This design was run with a modified .lib file in place of the original IHP SG13G2 PDK's. Gate delays, capacitances and power were changed (see the excerpt below), so these are not the results of the original IHP SG13G2. The PDK's .lef, .gds and wire RC files are unchanged.

[config.mk]
export PLATFORM = ihp-sg13g2
export DESIGN_NAME = cacheline_adaptor
export DESIGN_NICKNAME = d
export VERILOG_FILES = /design/src/rtl/cacheline_adaptor.sv
export SDC_FILE = /design/constraint.sdc
export NUM_CORES = 1
export LEC_CHECK = 0
export CAP_MARGIN = 20
export CELL_PAD_IN_SITES_DETAIL_PLACEMENT = 0
export CELL_PAD_IN_SITES_GLOBAL_PLACEMENT = 1
export CORE_MARGIN = 20
export CORE_UTILIZATION = 54
export CTS_CLUSTER_SIZE = 5
export DETAILED_ROUTE_END_ITERATION = 8
export DONT_BUFFER_PORTS = 1
export HOLD_SLACK_MARGIN = 0.02
export LIB_FILES = /design/modified/sg13g2_stdcell_typ_1p20V_25C.lib
export PLACE_DENSITY = 0.95
export SLEW_MARGIN = 20
export SYNTH_ARGS = -nofsm -noshare
export SYNTH_HDL_FRONTEND = slang
export SYNTH_SLANG_ARGS = --single-unit
[constraint.sdc]
create_clock -name clk -period 1.6 [get_ports clk]
set_clock_uncertainty 0.15 [all_clocks]
set_input_delay 0.32 -clock clk [delete_from_list [all_inputs] [get_ports clk]]
set_output_delay 0.32 -clock clk [all_outputs]
set_load 0.02 [all_outputs]
[src/rtl/cacheline_adaptor.sv]
// Cache-line <-> memory burst adaptor; optional watchdog under `CACHELINE_ADAPTOR_TIMEOUT_EN.
// Latency: request-to-resp_o is BEATS+2 cycles minimum (accept, one cycle per beat, DONE).
// Backpressure: resp_i low stalls the beat counter; requests are only sampled in IDLE.
module cacheline_adaptor #(
    parameter int BEATS          = 4,
    parameter int BEAT_W         = 64,
    parameter int TIMEOUT_CYCLES = 1024
) (
    input  logic                    clk,
    input  logic                    rst,
    input  logic [BEATS*BEAT_W-1:0] line_i,
    output logic [BEATS*BEAT_W-1:0] line_o,
    input  logic [31:0]             address_i,
    input  logic                    read_i,
    input  logic                    write_i,
    output logic                    resp_o,
    input  logic [BEAT_W-1:0]       burst_i,
    output logic [BEAT_W-1:0]       burst_o,
    output logic [31:0]             address_o,
    output logic                    read_o,
    output logic                    write_o,
    input  logic                    resp_i,
    output logic                    timeout_o
);
    localparam int CNT_W = (BEATS > 1) ? $clog2(BEATS) : 1;

    typedef enum logic [1:0] {IDLE, RD_BURST, WR_BURST, DONE} state_t;

    state_t                  state;
    state_t                  state_nxt;
    logic [CNT_W-1:0]        cnt;
    logic [BEATS*BEAT_W-1:0] line_q;
    logic                    accept_rd;
    logic                    accept_wr;
    logic                    in_burst;
    logic                    last_beat;
    logic                    wd_expire;

    assign in_burst  = (state == RD_BURST) || (state == WR_BURST);
    assign last_beat = (cnt == CNT_W'(BEATS - 1));

    always_ff @(posedge clk) begin
        if (rst) state <= IDLE;
        else     state <= state_nxt;
    end

    always_comb begin
        state_nxt = state;
        accept_rd = 1'b0;
        accept_wr = 1'b0;
        read_o    = 1'b0;
        write_o   = 1'b0;
        resp_o    = 1'b0;
        case (state)
            IDLE: begin
                // Write wins when the cache raises both in the same cycle.
                if (write_i) begin
                    accept_wr = 1'b1;
                    state_nxt = WR_BURST;
                end else if (read_i) begin
                    accept_rd = 1'b1;
                    state_nxt = RD_BURST;
                end
            end
            RD_BURST: begin
                read_o = 1'b1;
                if (wd_expire)              state_nxt = IDLE;
                else if (resp_i && last_beat) state_nxt = DONE;
            end
            WR_BURST: begin
                write_o = 1'b1;
                if (wd_expire)              state_nxt = IDLE;
                else if (resp_i && last_beat) state_nxt = DONE;
            end
            DONE: begin
                resp_o    = 1'b1;
                state_nxt = IDLE;
            end
            default: state_nxt = IDLE;
        endcase
    end

    always_ff @(posedge clk) begin
        if (rst) begin
            cnt       <= '0;
            address_o <= '0;
            line_o    <= '0;
            line_q    <= '0;
        end else begin
            if (accept_rd || accept_wr) begin
                cnt       <= '0;
                address_o <= {address_i[31:5], 5'b0};
            end else if (in_burst && resp_i) begin
                cnt <= cnt + CNT_W'(1);
            end
            if (accept_wr) line_q <= line_i;
            if ((state == RD_BURST) && resp_i) begin
                for (int b = 0; b < BEATS; b++) begin
                    if (cnt == CNT_W'(b)) line_o[b*BEAT_W +: BEAT_W] <= burst_i;
                end
            end
        end
    end

    // Outgoing write beat follows the counter with no register stage.
    always_comb begin
        burst_o = '0;
        for (int b = 0; b < BEATS; b++) begin
            if (cnt == CNT_W'(b)) burst_o = line_q[b*BEAT_W +: BEAT_W];
        end
    end

`ifdef CACHELINE_ADAPTOR_TIMEOUT_EN
    localparam int WD_W = $clog2(TIMEOUT_CYCLES + 1);

    logic [WD_W-1:0] wd_cnt;
    logic            timeout_q;

    // Fires on the stalled cycle that would bring the count to TIMEOUT_CYCLES.
    assign wd_expire = in_burst && !resp_i && (wd_cnt == WD_W'(TIMEOUT_CYCLES - 1));
    assign timeout_o = timeout_q;

    always_ff @(posedge clk) begin
        if (rst) begin
            wd_cnt    <= '0;
            timeout_q <= 1'b0;
        end else begin
            if (in_burst && !resp_i && !wd_expire) wd_cnt <= wd_cnt + WD_W'(1);
            else                                   wd_cnt <= '0;
            if (wd_expire) timeout_q <= 1'b1;
        end
    end
`else
    assign wd_expire = 1'b0;
    assign timeout_o = 1'b0;
`endif

endmodule
[ihp-sg13g2_excerpts/config.mk]
# Some lines of ihp-sg13g2/config.mk
# The design's config.mk overrides what is set with ?=.
export DONT_USE_CELLS += \
sg13g2_lgcp_1 \
sg13g2_sighold \
sg13g2_slgcp_1 \
sg13g2_dfrbp_2
export IO_PLACER_V ?= Metal2
export IO_PLACER_H ?= Metal3
export CORE_MARGIN ?= 17.5
export PLACE_DENSITY ?= 0.65
export MIN_ROUTING_LAYER    ?= Metal2
export MAX_ROUTING_LAYER    ?= Metal5
[ihp-sg13g2_excerpts/tech.lef]
# Some lines of ihp-sg13g2/lef/sg13g2_tech.lef
LAYER Metal2
  TYPE ROUTING ;
  DIRECTION VERTICAL ;
  PITCH 0.48 ;
  WIDTH 0.20 ;
END Metal2
LAYER Metal3
  TYPE ROUTING ;
  DIRECTION HORIZONTAL ;
  PITCH 0.42 ;
  WIDTH 0.20 ;
END Metal3
LAYER Metal4
  TYPE ROUTING ;
  DIRECTION VERTICAL ;
  PITCH 0.48 ;
  WIDTH 0.20 ;
END Metal4
LAYER Metal5
  TYPE ROUTING ;
  DIRECTION HORIZONTAL ;
  PITCH 0.42 ;
  WIDTH 0.20 ;
END Metal5
# Some lines of ihp-sg13g2/lef/sg13g2_stdcell.lef
SITE CoreSite
  CLASS CORE ;
  SIZE 0.48 BY 3.78 ;
END CoreSite
[ihp-sg13g2_excerpts/setRC.tcl]
# Some lines of ihp-sg13g2/setRC.tcl
# kohm/um and pF/um, for estimates until the routed wires are extracted.
set_layer_rc -layer Metal2 -resistance 2.53519E-03 -capacitance 1.69121E-04
set_layer_rc -layer Metal3 -resistance 1.54329E-03 -capacitance 1.82832E-04
set_layer_rc -layer Metal4 -resistance 6.31424E-04 -capacitance 1.66454E-04
set_layer_rc -layer Metal5 -resistance 6.84051E-04 -capacitance 8.57431E-05
set_wire_rc -signal -resistance 2.07259E-03 -capacitance 1.73072E-04
set_wire_rc -clock -resistance 2.48603E-03 -capacitance 1.44812E-04
[ihp-sg13g2_excerpts/modified/cells.lib]
/* Modified .lib (not the original IHP SG13G2 values) */
/* Excerpt of the modified library that the flow read. Cells: for some kinds of gate, the type with
   the most instances after synthesis of the first run. It also covers part of the worst setup path
   after synthesis of the first run. Delay tables are given for some arcs of that path, cut to the
   rows and columns near its slews and loads. Of an arc's conditions, only those that set its delay
   on the path are kept. The other tables are samples, cut to their first index points. Everything
   else is left out. */
/* /design/modified/sg13g2_stdcell_typ_1p20V_25C.lib (modified) */
library (sg13g2_stdcell_typ_1p20V_25C) {
  delay_model : table_lookup;
  capacitive_load_unit (1,pf);
  leakage_power_unit : "1pW";
  time_unit : "1ns";
  voltage_unit : "1V";
  nom_voltage : 1.2;
  power_lut_template (POWER_7x7ds1) {
    variable_1 : input_transition_time;
    variable_2 : total_output_net_capacitance;
  }
  lu_table_template (TIMING_DELAY_7x7ds1) {
    variable_1 : input_net_transition;
    variable_2 : total_output_net_capacitance;
  }
  power_lut_template (passive_POWER_7x1ds1) {
    variable_1 : input_transition_time;
  }
  cell (sg13g2_a21oi_1) {
    area : 9.072;
    cell_leakage_power : 81.2787;
    pin (Y) {
      direction : "output";
      function : "!((A1*A2)+B1)";
      timing () {
        related_pin : "A1";
        timing_sense : negative_unate;
        timing_type : combinational;
        cell_rise (TIMING_DELAY_7x7ds1) {
          index_1 ("0.0186, 0.0966");
          index_2 ("0.001, 0.0234");
          values ( \
            "0.0314298, 0.119731", \
            "0.048674, 0.141479" \
          );
        }
      }
    }
    pin (A1) {
      direction : "input";
      capacitance : 0.00370712;
    }
    pin (A2) {
      direction : "input";
      capacitance : 0.00375087;
    }
    pin (B1) {
      direction : "input";
      capacitance : 0.0035403;
    }
  }
  cell (sg13g2_and4_1) {
    area : 14.5152;
    cell_leakage_power : 212.673;
    pin (X) {
      direction : "output";
      function : "(A*B*C*D)";
      timing () {
        related_pin : "A";
        timing_sense : positive_unate;
        timing_type : combinational;
        cell_rise (TIMING_DELAY_7x7ds1) {
          index_1 ("0.0186, 0.0966");
          index_2 ("0.001, 0.0234");
          values ( \
            "0.0785103, 0.135688", \
            "0.0992634, 0.156915" \
          );
        }
      }
    }
    pin (A) {
      direction : "input";
      capacitance : 0.00222758;
    }
    pin (B) {
      direction : "input";
      capacitance : 0.00234604;
    }
    pin (C) {
      direction : "input";
      capacitance : 0.00234172;
    }
    pin (D) {
      direction : "input";
      capacitance : 0.0023492;
    }
  }
  cell (sg13g2_buf_1) {
    area : 7.2576;
    cell_leakage_power : 164.372;
    pin (X) {
      direction : "output";
      function : "A";
    }
    pin (A) {
      direction : "input";
      capacitance : 0.00303294;
    }
  }
  cell (sg13g2_buf_2) {
    area : 9.072;
    pin (X) {
      direction : "output";
      function : "A";
      timing () {
        related_pin : "A";
        timing_sense : positive_unate;
        timing_type : combinational;
        cell_rise (TIMING_DELAY_7x7ds1) {
          index_1 ("0.0186, 0.0966");
          index_2 ("0.001, 0.0468, 0.078, 0.1296");
          values ( \
            "0.0370051, 0.0832933, 0.112178, 0.159666", \
            "0.0617155, 0.108717, 0.13757, 0.185025" \
          );
        }
      }
    }
    pin (A) {
      direction : "input";
      capacitance : 0.00350981;
    }
  }
  cell (sg13g2_buf_4) {
    area : 14.5152;
    pin (X) {
      direction : "output";
      function : "A";
      timing () {
        related_pin : "A";
        timing_sense : positive_unate;
        timing_type : combinational;
        cell_rise (TIMING_DELAY_7x7ds1) {
          index_1 ("0.0186, 0.0966");
          index_2 ("0.001, 0.0936");
          values ( \
            "0.0467694, 0.0966715", \
            "0.0742909, 0.124974" \
          );
        }
      }
    }
    pin (A) {
      direction : "input";
      capacitance : 0.00496088;
    }
  }
  cell (sg13g2_dfrbpq_1) {
    area : 48.9888;
    cell_leakage_power : 791.3;
    pin (Q) {
      direction : "output";
      function : "IQ";
      timing () {
        related_pin : "CLK";
        timing_sense : non_unate;
        timing_type : rising_edge;
        cell_rise (TIMING_DELAY_7x7ds1) {
          index_1 ("0.0186, 0.0966");
          index_2 ("0.001, 0.0234");
          values ( \
            "0.0828454, 0.117425", \
            "0.102758, 0.137642" \
          );
        }
      }
    }
    pin (CLK) {
      direction : "input";
      capacitance : 0.00274198;
      internal_power () {
        rise_power (passive_POWER_7x1ds1) {
          index_1 ("0.0186, 0.0966");
          values ( \
            "0.00916884, 0.00884821" \
          );
        }
      }
    }
    pin (D) {
      direction : "input";
      capacitance : 0.00140542;
    }
    pin (RESET_B) {
      direction : "input";
      capacitance : 0.00503579;
    }
    ff (IQ,IQN) {
      clear : "RESET_B'";
      clocked_on : "CLK";
      next_state : "D";
    }
  }
  cell (sg13g2_inv_1) {
    area : 5.4432;
    cell_leakage_power : 61.1131;
    pin (Y) {
      direction : "output";
      function : "!(A)";
      timing () {
        related_pin : "A";
        timing_sense : negative_unate;
        timing_type : combinational;
        cell_rise (TIMING_DELAY_7x7ds1) {
          index_1 ("0.0186, 0.0966, 0.174");
          index_2 ("0.001, 0.0234");
          values ( \
            "0.0160405, 0.0662196", \
            "0.0310701, 0.0993556", \
            "0.0385783, 0.125603" \
          );
        }
      }
    }
    pin (A) {
      direction : "input";
      capacitance : 0.00367034;
    }
  }
  cell (sg13g2_mux2_1) {
    area : 18.144;
    cell_leakage_power : 359.655;
    pin (X) {
      direction : "output";
      function : "(!S*A0)+(S*A1)";
      internal_power () {
        related_pin : "S";
        rise_power (POWER_7x7ds1) {
          index_1 ("0.0186, 0.0966");
          index_2 ("0.001, 0.0234");
          values ( \
            "0.00862293, 0.0089845", \
            "0.00853616, 0.00887939" \
          );
        }
      }
    }
    pin (A0) {
      direction : "input";
      capacitance : 0.0035591;
    }
    pin (A1) {
      direction : "input";
      capacitance : 0.0036923;
    }
    pin (S) {
      direction : "input";
      capacitance : 0.0064644;
    }
  }
  cell (sg13g2_mux4_1) {
    area : 38.1024;
    pin (X) {
      direction : "output";
      function : "(A0*(!S0*!S1))+(A1*(S0*!S1))+(A2*(!S0*S1))+(A3*(S0*S1))";
      timing () {
        related_pin : "S0";
        timing_sense : negative_unate;
        timing_type : combinational;
        when : "(A2 * !A3 * S1)";
        cell_fall (TIMING_DELAY_7x7ds1) {
          index_1 ("0.0186, 0.0966, 0.174, 0.3294");
          index_2 ("0.001, 0.0234, 0.039");
          values ( \
            "0.116901, 0.165467, 0.189603", \
            "0.140657, 0.189139, 0.213339", \
            "0.155811, 0.20424, 0.228178", \
            "0.178109, 0.226423, 0.250264" \
          );
        }
      }
    }
    pin (A0) {
      direction : "input";
      capacitance : 0.00356147;
    }
    pin (A1) {
      direction : "input";
      capacitance : 0.00353247;
    }
    pin (A2) {
      direction : "input";
      capacitance : 0.00355974;
    }
    pin (A3) {
      direction : "input";
      capacitance : 0.0036388;
    }
    pin (S0) {
      direction : "input";
      capacitance : 0.0105584;
    }
    pin (S1) {
      direction : "input";
      capacitance : 0.0064231;
    }
  }
  cell (sg13g2_nand3_1) {
    area : 9.072;
    cell_leakage_power : 61.9012;
    pin (Y) {
      direction : "output";
      function : "!(A*B*C)";
      timing () {
        related_pin : "A";
        timing_sense : negative_unate;
        timing_type : combinational;
        cell_rise (TIMING_DELAY_7x7ds1) {
          index_1 ("0.0186, 0.0966");
          index_2 ("0.001, 0.0234, 0.039");
          values ( \
            "0.0230567, 0.0804485, 0.119363", \
            "0.0443648, 0.119131, 0.159297" \
          );
        }
      }
    }
    pin (A) {
      direction : "input";
      capacitance : 0.00328294;
    }
    pin (B) {
      direction : "input";
      capacitance : 0.00343082;
    }
    pin (C) {
      direction : "input";
      capacitance : 0.00339625;
    }
  }
  cell (sg13g2_nor2b_1) {
    area : 9.072;
    cell_leakage_power : 184.966;
    pin (Y) {
      direction : "output";
      function : "!(A+!B_N)";
      timing () {
        related_pin : "A";
        timing_sense : negative_unate;
        timing_type : combinational;
        cell_rise (TIMING_DELAY_7x7ds1) {
          index_1 ("0.0186, 0.0966");
          index_2 ("0.001, 0.0234");
          values ( \
            "0.0310834, 0.147917", \
            "0.0512636, 0.178957" \
          );
        }
      }
      internal_power () {
        related_pin : "B_N";
        rise_power (POWER_7x7ds1) {
          index_1 ("0.0186, 0.0966");
          index_2 ("0.001, 0.0234");
          values ( \
            "0.00488974, 0.00507718", \
            "0.00477809, 0.00501801" \
          );
        }
      }
    }
    pin (A) {
      direction : "input";
      capacitance : 0.00271884;
    }
    pin (B_N) {
      direction : "input";
      capacitance : 0.00210731;
    }
  }
  cell (sg13g2_o21ai_1) {
    area : 9.072;
    cell_leakage_power : 110.177;
    pin (Y) {
      direction : "output";
      function : "!((A1+A2)*B1)";
      timing () {
        related_pin : "A1";
        timing_sense : negative_unate;
        timing_type : combinational;
        cell_rise (TIMING_DELAY_7x7ds1) {
          index_1 ("0.0186, 0.0966, 0.174");
          index_2 ("0.001, 0.0234, 0.039");
          values ( \
            "0.0447838, 0.14983, 0.221759", \
            "0.0638834, 0.171541, 0.24366", \
            "0.0763023, 0.190123, 0.262505" \
          );
        }
      }
    }
    pin (A1) {
      direction : "input";
      capacitance : 0.00465274;
    }
    pin (A2) {
      direction : "input";
      capacitance : 0.00461003;
    }
    pin (B1) {
      direction : "input";
      capacitance : 0.00442929;
    }
  }
  cell (sg13g2_or3_1) {
    area : 12.7008;
    cell_leakage_power : 107.292;
    pin (X) {
      direction : "output";
      function : "(A+B+C)";
      timing () {
        related_pin : "A";
        timing_sense : positive_unate;
        timing_type : combinational;
        cell_rise (TIMING_DELAY_7x7ds1) {
          index_1 ("0.0186, 0.0966, 0.174");
          index_2 ("0.001, 0.0234, 0.039");
          values ( \
            "0.0516451, 0.105758, 0.140726", \
            "0.0843536, 0.138782, 0.173718", \
            "0.106591, 0.161893, 0.196798" \
          );
        }
      }
    }
    pin (A) {
      direction : "input";
      capacitance : 0.00345033;
    }
    pin (B) {
      direction : "input";
      capacitance : 0.00336175;
    }
    pin (C) {
      direction : "input";
      capacitance : 0.0031961;
    }
  }
  cell (sg13g2_tiehi) {
    area : 7.2576;
    cell_leakage_power : 41.2269;
    pin (L_HI) {
      direction : "output";
      function : "1";
    }
  }
  cell (sg13g2_xnor2_1) {
    area : 14.5152;
    cell_leakage_power : 231.773;
    pin (Y) {
      direction : "output";
      function : "!(A^B)";
      timing () {
        related_pin : "A";
        timing_sense : non_unate;
        timing_type : combinational;
        cell_rise (TIMING_DELAY_7x7ds1) {
          index_1 ("0.0186, 0.0966");
          index_2 ("0.001, 0.0234, 0.039");
          values ( \
            "0.0527642, 0.180823, 0.268057", \
            "0.0794797, 0.212026, 0.299613" \
          );
        }
      }
    }
    pin (A) {
      direction : "input";
      capacitance : 0.00736454;
    }
    pin (B) {
      direction : "input";
      capacitance : 0.00666569;
    }
  }
}
Results with the modified .lib:
; ---- Word-level counts from Yosys, hierarchy flattened
; Index checks and enable logic that the tools add are counted.
[totals]
regBits = 543
input_bits = 357
out_inout_bits = 356
elab_cells = 47
[classes]
add_sub_neg = 1
eq_ne = 8
mux = 16
n_reduce_logical = 14
[ops]
columns = op, count
row1 = $mux 64, 4
row2 = $reduce_and 2->1, 5
row3 = $eq 2x2->1 const B, 4
row4 = $mux 1, 8
row5 = $mux 2, 3
row6 = $pmux 2 s3, 1
row7 = $eq 2x1->1 const B, 2
row8 = $logic_not 2->1, 2
row9 = $reduce_or 2->1, 2
row10 = $logic_and 1x1->1, 3
row11 = $ne 3x3->1 const B, 1
row12 = $add 2x1->2 const B, 1
row13 = $logic_or 1x1->1, 2
row14 = $ne 2x1->1 const B, 1

; ---- Logic depth before layout (Yosys ltp)
; Gate-level depths: netlist of the first run.
[depth]
ltp_word = 5
depth_mapped = 7

; ---- Worst setup path after synthesis of the first run
; No wires, ideal clock.
[synth_timing]
path_type = register to output
from = register cnt[0]
to = output port burst_o[54]
arrival_ns = 0.607
t_required_ns = 1.130
setup_slack_ns = 0.523
path_stages_with_launch = 5
n_path_buf = 3
cell_sequence = dfrbpq_1 -> buf_2 -> buf_4 -> buf_2 -> mux4_1
[synth_between]
elab_chain_len = 5
elab_cells_between_ends = 8
[synth_lines]
columns = item, line_no
row1 = start: declaration, 31  ; logic [CNT_W-1:0] cnt;
row2 = start signal: assignment, 94  ; cnt <= cnt + CNT_W'(1);
row3 = $logic_not 2->1, 109  ; if (cnt == CNT_W'(b)) burst_o = line_q[b*BEAT_W +: BEAT_W];
row4 = $mux 64 (3 in a row), 109
row5 = $mux 64 (*), 109
row6 = end: declaration, 18  ; output logic [BEAT_W-1:0] burst_o,
; Mark *: on every way between the ends. The rest lies on a longest branch, timed or not.

; ---- Worst setup path after layout of the first run
[layout_timing]
from = register cnt[0]
to = output port burst_o[49]
; Same word-level chain as after synthesis.

; ---- Use of the excerpt's cells after synthesis of the first run
[synth_cell_usage]
columns = cell_type, count, area_um2
row1 = dfrbpq_1, 543, 26600.9
row2 = nor2b_1, 323, 2930.3
row3 = a21oi_1, 287, 2603.7
row4 = o21ai_1, 286, 2594.6
row5 = nand3_1, 283, 2567.4
row6 = mux2_1, 256, 4644.9
row7 = buf_1, 92, 667.7
row8 = buf_2, 89, 807.4
row9 = mux4_1, 64, 2438.6
row10 = buf_4, 51, 740.3
row11 = inv_1, 3, 16.3
row12 = or3_1, 2, 25.4
row13 = and4_1, 1, 14.5
row14 = xnor2_1, 1, 14.5
row15 = tiehi, 1, 7.3
row16 = other types (12), 33, 796.5
row17 = total, 2315, 47470.1

; ---- Cell delays on the worst setup path before layout of the first run
; No wires, ideal clock.
[synth_launch]
path_type = register to output
launch_clk_at_ns = 0.0000
[synth_arcs]
columns = cell_type, arc, edge_in_out, input_slew_ns, fanout, output_load_pF, cell_delay_ns
row1 = dfrbpq_1, CLK -> Q, rise -> rise, 0.0000, 1, 0.0036, 0.0820
row2 = buf_2, A -> X, rise -> rise, 0.0143, 8, 0.0300, 0.0650
row3 = buf_4, A -> X, rise -> rise, 0.0471, 10, 0.0838, 0.1017
row4 = buf_2, A -> X, rise -> rise, 0.0647, 10, 0.1178, 0.1638
row5 = mux4_1, S0 -> X, rise -> fall, 0.1634, 1, 0.0200, 0.1948
[synth_capture]
arrival_ns = 0.6074
t_required_ns = 1.1300
setup_slack_ns = 0.5226

Results with the modified .lib:
==> results of run 1 <==
[per-stage QoR]
step	hold WS, ps	total power, mW	area, µm²
floorplan	9.98	17.6	51400
global placement	16.2	17.8	50500
detailed placement	18.5	17.9	50500
CTS	20.2	33.9	60900
global route	15.7	35.0	61800
finish	22.8	34.3	61800
[sequential cells by signal, indices dropped and copies added (netlist names)]
name	cells
line_q	256
cnt	2
state	2
line_o	256
address_o	27
[area by class of cell]
class	count	area (µm²)
clock buffers	130	5870
tie cells	549	3980
inverters	4	23.6
flip-flops and latches	543	26600
multi-input cells	1517	18000
fillers	3285	24400
repair buffers	566	7300
[timing repair]
action | CTS | global route
gates resized for setup | 0 | 0
hold buffers | 279 | 50
endpoints found under the hold margin | 301 | 99
[power breakdown]
part / switching, mW / total (mW) / internal (mW)
combinational: 1.45 / 2.40 / 0.955
sequential: 0.319 / 16.1 / 15.8
clock: 5.53 / 15.7 / 10.2
total: 7.30 / 34.3 / 27.0
[cell families (layout without fill, tap and decap cells)]
| group | count (synthesis) | count (layout) | share of synthesized area [%] |
|---|---|---|---|
| other | 2 | 549 | 0.0306 |
| buffers and inverters | 253 | 700 | 6.07 |
| xor gates and xnor gates | 1 | 1 | 0.0306 |
| muxes | 320 | 320 | 14.9 |
| DFF | 543 | 543 | 56.0 |
| and+or+nand+nor | 621 | 621 | 11.9 |
| AOI/OAI and AO/OA | 575 | 575 | 11.0 |
[routing by layer]
layer	GRT usage, %	up-vias	part of all wire [%]
Metal5	0	-	0.17
Metal4	2.75	55	11
Metal3	20.9	1629	40
Metal2	36.5	10700	49
Metal1	-	10200	-
[cell usage after synthesis]
library cell,n
and4_1,1
a21oi_1,287
inv_2,1
buf_4,51
and2_1,1
buf_16,11
nand2_1,1
or3_1,2
inv_1,3
mux2_1,256
nor2b_2,1
o21ai_1,286
or2_1,2
nand3_1,283
xnor2_1,1
a21o_1,2
tielo,1
dfrbpq_1,543
nor2b_1,323
nand4_1,4
buf_8,6
buf_2,89
nor2_1,2
nor2_2,1
buf_1,92
tiehi,1
mux4_1,64
[cells in the final DEF (no fill, tap or decap), types with 2 or more instances in the layout]
master and n:
nor2b_1 323, buf_2 22, buf_4 9, buf_1 200, nand4_1 4, dlygate4sd3_1 329, mux4_1 64, mux2_1 256
inv_1 3, a21o_1 2, or2_1 2, buf_16 129, a21oi_1 287, nand3_1 283, o21ai_1 286, tiehi 543
dfrbpq_1 543, tielo 6, buf_8 7, or3_1 2, nor2_1 2
[worst reg2reg max path: stages (launching register included)]
cell	delay, ps
dfrbpq_1	120
nor2_1	170
buf_8	100
buf_1	120
buf_1	150
buf_1	150
nand3_1	130
a21oi_1	130
[how the worst max path moves through the flow]
stage,cells past startpoint,start,slack [ps],endpoint
after global routing,3,cnt[0],20,burst_o[38]
final,3,cnt[0],150,burst_o[49]
after global placement,2,rst,280,line_o[163]
after detailed placement,2,rst,190,line_o[228]
after floorplan,4,cnt[0],520,burst_o[54]
after CTS,3,cnt[0],4,burst_o[38]
==> results.py, run 1 <==
metrics = {
    "run_status": {
        "status": "complete, but fails checks",
        "violations": "max-fanout violations",
    },
    "timing": {
        "post-route-period-util_pct": 90.9,
        "hold_viol_final": 0,
        "tightest_slew_ps": 604,
        "fmax_mhz": 688,
        "drv_fanout": 4,
        "max_slew_margin_pct": 75.9,
        "rsz0062_at_grt": "no",
        "fin_ws_ps": 146,
        "finalSetupViolCount": 0,
        "layout_min_cycle_time_ps": 1450,
        "final_max_slew_viol_count": 0,
        "tns_ps": 0,
    },
    "floorplanning": {
        "fp.dieH_um": 336,
        "core-area_um2": 86200,
        "ios": 713,
        "die-area_um2": 113000,
        "initial_core_util_pct": 55.1,
        "rows": 77,
        "tapCellCount": 0,
        "die_width_um": 336,
    },
    "final_layout": {
        "final_core_util_pct": 71.6,
        "syn_to_final_growth_pct": 30.1,
        "n_antenna_cell": 0,
        "final_cells": 3309,
        "layout-drive-gt1-share_pct": 5.14,
        "fin_nets": 3664,
    },
    "synthesis": {
        "synth_top_area_cell": "dfrbpq_1",
        "synth_top_cell_area_share_pct": 56.0,
        "synth_seq_cells": 543,
        "synth_area_leaders": "dfrbpq_1 (56%), mux2_1 (9.8%), nor2b_1 (6.2%)",
        "yosysSeqAreaShare_pct": 56.0,
        "yosys_warnings": 1,
        "syn_area_um2": 47500,
        "synthCells": 2315,
        "synth_cell_types": 27,
        "syn_avg_cell_area_um2": 20.5,
    },
    "routing": {
        "wl_per_cell_um": 41.4,
        "drt_iter0_markers": 2468,
        "wl_metal2_um": 66700,
        "dr_wl_metal3_um": 54800,
        "viasPerCell": 6.82,
        "metal4_length_um": 15300,
        "drc": 0,
        "totalWireLength_um": 137000,
        "ant_nets": 0,
        "vias": 22600,
        "first_pass_iters": 5,
    },
    "critical_path": {
        "cp_data_arrival_time_ps": 980,
        "crit_buf_inv": 2,
        "path_cells": "buf_4 -> buf_1 -> mux4_1",
        "crit_slowest_cell": "mux4_1",
        "critPathTopFamily": "buffers and inverters",
        "max_stage_delay_ps": 230,
        "worstReg2RegStart": "state[0]",
        "r2r_end": "line_q[236]",
        "criticalPathCategory": "reg -> out",
        "cp_max_fo": 7,
        "end_kind": "primary output",
        "r2r_setup_slack_ps": 320,
        "start_kind": "register",
        "crit_required_ps": 1130,
        "reg2regPathDepth": 7,
    },
    "global_route": {
        "grt_max_degree": 607,
        "grt_pass1_vias": 21200,
        "antenna_found_initial": 0,
        "grt_overflow_total": 0,
        "grt_pass1_wl_um": 184000,
        "track_usage_pct": 14.6,
    },
    "min_path": {
        "min_path_type": "reg -> reg",
        "min_from": "line_q[161]",
        "holdPathEnd": "line_q[161]",
        "holdPathStages": 2,
    },
    "power_and_ir_drop": {
        "p_per_area_nw_per_um2": 555,
        "ir_drop_mv": 5.06,
        "leakagePower_nw": 2070,
    },
    "placement": {
        "pre_cts_ws_ps": 190,
        "dp.final_hpwl_um": 89500,
        "routabilityCongestion": 0.620,
        "portBuffers": 0,
        "placed_cells": 2850,
    },
    "clock_network": {
        "clkSlewWorstSetupHoldPaths_ps": 10,
        "cts_sinks": 543,
        "root_buffer": "buf_16",
        "postCtsSetupBuffers": 0,
        "cts_tree": "built",
        "clk_latency_ps": 230,
        "cts_buffer_depth": 3,
        "htreeDepth": 4,
        "cts_made_buffers": 126,
    },
    "job": {
        "max_cap_violations": 0,
    },
}
Note: power is estimated with default switching activity, not from simulation.
==> inputs of run 2 (changes only) <==
--- a/config.mk
+++ b/config.mk
@@ -5,14 +5,14 @@
 export SDC_FILE = /design/constraint.sdc
 export NUM_CORES = 1
 export LEC_CHECK = 0
+export BUFFER_PORTS_ARGS = -buffer_cell sg13g2_buf_2
 export CAP_MARGIN = 20
 export CELL_PAD_IN_SITES_DETAIL_PLACEMENT = 0
 export CELL_PAD_IN_SITES_GLOBAL_PLACEMENT = 1
 export CORE_MARGIN = 20
-export CORE_UTILIZATION = 54
+export CORE_UTILIZATION = 47
 export CTS_CLUSTER_SIZE = 5
 export DETAILED_ROUTE_END_ITERATION = 8
-export DONT_BUFFER_PORTS = 1
 export HOLD_SLACK_MARGIN = 0.02
 export LIB_FILES = /design/modified/sg13g2_stdcell_typ_1p20V_25C.lib
 export PLACE_DENSITY = 0.95
Results with the modified .lib:
==> run 2 against run 1 <==
The flow still finishes with violations (max-fanout violations). Sequential power hardly changed. Register-to-register slack worse by 70 ps. Sequential share of layout area is 3.8 points lower. Utilization is 3.6 points lower. Clock-buffer cell count stayed put. Wire length is 1.7% higher. Cell count is 23% higher. Critical endpoint is now burst_o[1]. Largest cell class unchanged. Largest power group unchanged.
==> results.py, run 2 (synthesis gave the netlist of run 1 again) <==
metrics = {
    "critical_path": {
        "critPathTopFamily": "buffers and inverters",
        "crit_buf_inv": 2,
        "end_kind": "primary output",
        "cp_data_arrival_time_ps": 990,
        "max_stage_delay_ps": 270,
        "path_cells": "buf_1 -> mux4_1 -> buf_2",
        "crit_slowest_cell": "buf_1",
        "start_kind": "register",
        "cp_max_fo": 7,
        "criticalPathCategory": "reg -> out",
        "crit_required_ps": 1130,
    },
    "clock_network": {
        "cts_sinks": 543,
        "clk_latency_ps": 240,
        "post_cts_resized": 0,
        "cts_buffer_depth": 3,
        "htreeDepth": 4,
        "clkSlewWorstSetupHoldPaths_ps": 10,
        "cts_tree": "built",
        "root_buffer": "buf_16",
        "cts_made_buffers": 126,
    },
    "placement": {
        "portBuffers": 701,
        "routabilityCongestion": 0.654,
        "dp.final_hpwl_um": 105000,
    },
    "timing": {
        "max_slew_margin_pct": 87.0,
        "drv_fanout": 1,
        "fmax_mhz": 683,
        "rsz0062_at_grt": "no",
        "final_max_slew_viol_count": 0,
        "post-route-period-util_pct": 91.5,
        "layout_min_cycle_time_ps": 1460,
        "finalSetupViolCount": 0,
        "hold_viol_final": 0,
        "tns_ps": 0,
        "tightest_slew_ps": 325,
    },
    "final_layout": {
        "final_cell_mix": "buf_2 (741), dfrbpq_1 (543), tiehi (543), buf_1 (333), nor2b_1 (323)",
        "multi_input_area_um2": 18000,
        "fillers": 4211,
        "reg_top3": "line_o (256), line_q (256), address_o (27)",
        "n_antenna_cell": 0,
        "final_common_cell": "buf_2",
        "seq_area_um2": 26600,
        "fin_nets": 4420,
        "layout-drive-gt1-share_pct": 22.2,
        "final_core_util_pct": 68.0,
        "syn_to_final_growth_pct": 42.7,
    },
    "power_and_ir_drop": {
        "ir_drop_mv": 11.1,
        "leakagePower_nw": 2520,
        "p_per_area_nw_per_um2": 513,
    },
    "floorplanning": {
        "rows": 83,
        "ios": 713,
        "die_width_um": 358,
        "tapCellCount": 0,
        "initial_core_util_pct": 47.7,
        "fp.dieH_um": 358,
        "core-area_um2": 99500,
        "die-area_um2": 128000,
    },
    "global_route": {
        "track_usage_pct": 13.2,
        "grt_pass1_wl_um": 190000,
        "antenna_found_initial": 0,
        "grt_overflow_total": 0,
        "grt_max_degree": 17,
        "grt_pass1_vias": 23700,
    },
    "routing": {
        "vias": 23500,
        "first_pass_iters": 5,
        "totalWireLength_um": 139000,
        "metal4_length_um": 5400,
        "wl_per_cell_um": 34.3,
        "viasPerCell": 5.78,
        "dr_wl_metal3_um": 69800,
        "ant_nets": 0,
        "drt_iter0_markers": 1581,
        "wl_metal2_um": 63300,
        "drc": 0,
    },
    "min_path": {
        "min_path_type": "reg -> reg",
    },
    "run_status": {
        "violations": "max-fanout violations",
        "status": "complete, but fails checks",
    },
    "job": {
        "max_cap_violations": 0,
    },
}
-- run 2: changes by cell type in the layout (fill, tap and decap cells not counted) --
cell	delta
buf_1	+133
buf_2	+719
buf_4	+4
buf_8	+8
dlygate4sd3_1	-108
-- run 2: cell type report --
| cell class | count | share of cell area [%] |
|---|---|---|
| timing repair buffer | 1322 | 19.6 |
| clock buffer | 130 | 8.66 |
| inverter | 4 | 0.0348 |
| sequential | 543 | 39.3 |
| multi-input combinational | 1517 | 26.5 |
| tie | 549 | 5.88 |
-- run 2: power by group --
part           switching (mW)  internal, mW
registers               0.213          15.8
clock network            5.55          10.2
logic                    1.79          1.17
-- run 2: tightest hold or removal path, stage by stage (launching register included) --
cell and delay [ps]:
dfrbpq_1 90, o21ai_1 30, a21oi_1 30
-- run 2: what timing repair did --
action,4_1_cts,5_1_grt
hold endpoints to repair,134,85
hold buffers,136,85
setup buffers,0,0
-- run 2: final timing paths --
check	slack, ps	cells after the start	end	from
worst min-delay path	20	2	line_q[52]	line_q[52]
worst max register to register	250	7	address_o[26]	state[0]
worst max-delay path	140	3	burst_o[1]	cnt[0]
worst min register to register	20	2	line_q[52]	line_q[52]
-- run 2: metrics by stage --
| stage | setup slack, ps | cell area, µm² | hold slack [ps] | cells | total power [mW] |
|---|---|---|---|---|---|
| 2_1_floorplan | 523 | 51400 | 9.98 | 2862 | 17.6 |
| 3_3_place_gp | 295 | 58300 | 15.6 | 3714 | 18.5 |
| 3_5_place_dp | 244 | 58300 | 16.7 | 3714 | 18.6 |
| 4_1_cts | 84.7 | 66300 | 20.3 | 3980 | 34.5 |
| 5_1_grt | 27.5 | 67700 | 18.5 | 4065 | 35.5 |
| 6_report | 135 | 67700 | 20.1 | 4065 | 34.7 |
-- run 2: routing by layer --
metal / vias up / GRT usage, % / part of all wire (%)
Metal1: 11700 / - / -
Metal2: 11000 / 27.9 / 45
Metal3: 786 / 24.6 / 50
Metal4: 28 / 0.325 / 3.9
Metal5: - / 0.246 / 0.61
==> inputs of run 3 (changes only) <==
--- a/config.mk
+++ b/config.mk
@@ -9,13 +9,14 @@
 export CAP_MARGIN = 20
 export CELL_PAD_IN_SITES_DETAIL_PLACEMENT = 0
 export CELL_PAD_IN_SITES_GLOBAL_PLACEMENT = 1
-export CORE_MARGIN = 20
+export CORE_MARGIN = 22
 export CORE_UTILIZATION = 47
 export CTS_CLUSTER_SIZE = 5
 export DETAILED_ROUTE_END_ITERATION = 8
 export HOLD_SLACK_MARGIN = 0.02
 export LIB_FILES = /design/modified/sg13g2_stdcell_typ_1p20V_25C.lib
 export PLACE_DENSITY = 0.95
+export SETUP_SLACK_MARGIN = 0.5
 export SLEW_MARGIN = 20
 export SYNTH_ARGS = -nofsm -noshare
 export SYNTH_HDL_FRONTEND = slang
Results with the modified .lib:
==> run 3 against run 2 <==
The flow still finishes with violations (max-fanout violations). Die area grew 2.2%. Register-to-register slack better by 230 ps. Maximum frequency grew 15%. Non-clock buffer count down 3. Global-route usage is 0.11 points higher. Combinational power rose by 4%. Cell area is 1.4% higher. Sequential power hardly changed.
==> results.py, run 3 (synthesis gave the netlist of run 1 again) <==
metrics = {
    "placement": {
        "routabilityCongestion": 0.672,
        "pre_cts_ws_ps": -4.08,
        "portBuffers": 701,
        "post_dp_cell_area_um2": 58100,
        "dp.final_hpwl_um": 106000,
    },
    "power_and_ir_drop": {
        "ir_drop_mv": 19.6,
        "p_per_area_nw_per_um2": 507,
        "leakagePower_nw": 2530,
    },
    "critical_path": {
        "end_kind": "primary output",
        "max_stage_delay_ps": 160,
        "crit_slowest_cell": "mux4_1",
        "cp_data_arrival_time_ps": 800,
        "start_kind": "register",
        "critPathTopFamily": "buffers and inverters",
        "path_cells": "buf_8 -> buf_16 -> buf_2 -> buf_16 -> buf_16 -> mux4_1 -> buf_8",
        "crit_buf_inv": 6,
        "cp_max_fo": 4,
        "crit_required_ps": 1130,
        "criticalPathCategory": "reg -> out",
        "crit_top_cell": "buf_16",
    },
    "clock_network": {
        "root_buffer": "buf_16",
        "cts_tree": "built",
        "clkSlewWorstSetupHoldPaths_ps": 10,
        "htreeDepth": 4,
        "cts_buffer_depth": 3,
        "cts_sinks": 543,
        "clk_latency_ps": 240,
        "cts_made_buffers": 126,
    },
    "routing": {
        "wl_per_cell_um": 34.8,
        "drc": 0,
        "ant_nets": 0,
        "drt_iter0_markers": 1597,
        "viasPerCell": 5.86,
        "totalWireLength_um": 142000,
        "first_pass_iters": 5,
        "vias": 23800,
    },
    "final_layout": {
        "fin_nets": 4417,
        "final_cell_mix": "buf_2 (731), tiehi (543), dfrbpq_1 (541), nor2b_1 (321), buf_1 (295)",
        "multi_input_area_um2": 18000,
        "final_common_cell": "buf_2",
        "reg_top3": "line_o (256), line_q (256), address_o (27)",
        "layout-drive-gt1-share_pct": 23.9,
        "stdcell_area_um2": 68700,
        "syn_to_final_growth_pct": 44.7,
        "fillers": 4167,
        "seq_area_um2": 26600,
        "n_antenna_cell": 0,
    },
    "floorplanning": {
        "die_width_um": 362,
        "initial_core_util_pct": 47.7,
        "ios": 713,
        "fp.dieH_um": 362,
        "core-area_um2": 99500,
        "die-area_um2": 131000,
        "rows": 83,
        "tapCellCount": 0,
    },
    "timing": {
        "finalSetupViolCount": 0,
        "max_slew_margin_pct": 88.3,
        "tightest_slew_ps": 293,
        "post-route-period-util_pct": 79.6,
        "drv_fanout": 1,
        "final_max_slew_viol_count": 0,
        "layout_min_cycle_time_ps": 1270,
        "hold_viol_final": 0,
        "rsz0062_at_grt": "yes",
        "fmax_mhz": 785,
        "fin_ws_ps": 326,
    },
    "global_route": {
        "grt_max_degree": 17,
        "track_usage_pct": 13.3,
        "antenna_found_initial": 0,
        "grt_overflow_total": 0,
        "grt_pass1_vias": 24300,
        "grt_pass1_wl_um": 196000,
    },
    "job": {
        "max_cap_violations": 0,
    },
    "min_path": {
        "min_path_type": "reg -> reg",
    },
    "run_status": {
        "status": "complete, but fails checks",
        "violations": "max-fanout violations",
    },
}
-- run 3: final cells by class --
type	instances	share of cell area (%)
Inverter	4	0.0343
Multi-Input combinational cell	1517	26.2
Clock buffer	130	8.54
Tie cell	549	5.80
Timing Repair Buffer	1319	20.7
Sequential cell	543	38.7
-- run 3: final timing paths --
kind | from | endpoint | slack (ps) | cells after the start
min | line_q[3] | line_q[3] | 20 | 2
max | cnt[0] | burst_o[22] | 330 | 7
max reg2reg | state[0] | line_q[236] | 480 | 8
min reg2reg | line_q[3] | line_q[3] | 20 | 2
-- run 3: report_power, final --
group | switching [mW] | internal [mW]
registers | 0.213 | 15.8
logic | 1.84 | 1.25
clock network | 5.54 | 10.2
-- run 3: repair_timing --
| item | in CTS | in global routing |
|---|---|---|
| hold endpoints to repair | 181 | 10 |
| pin swaps | 6 | 15 |
| hold buffers | 182 | 10 |
| setup buffers | 20 | 8 |
| gates resized for setup | 126 | 67 |
| setup endpoints to repair | 317 | 376 |
-- run 3: worst reg2reg max path: cells and delay by family (launching register included) --
family | cells | stage delay, ps
buffers and inverters | 5 | 460
AND/OR/NAND/NOR | 2 | 230
flip-flops | 1 | 110
AO/OA/AOI/OAI | 1 | 100
-- run 3: per-stage QoR --
stage	hold slack [ps]	util (%)	setup TNS [ps]	instances	power (mW)
floorplan	9.98	-	0	2862	17.6
global placement	15.2	58.4	-226	3712	18.5
detailed placement	17.2	58.4	-11.9	3712	18.6
CTS	20.1	68.4	0	4044	34.6
global route	21.5	69.0	0	4062	35.6
finish	19.1	69.0	0	4062	34.9
-- run 3: layer usage --
layer	part of all wire, %	wire (µm)	global-route usage, %
Metal4	4.2	5950	0.335
Metal2	45	63900	28.9
Metal3	50	70900	24.3
Metal5	0.53	754	0.179
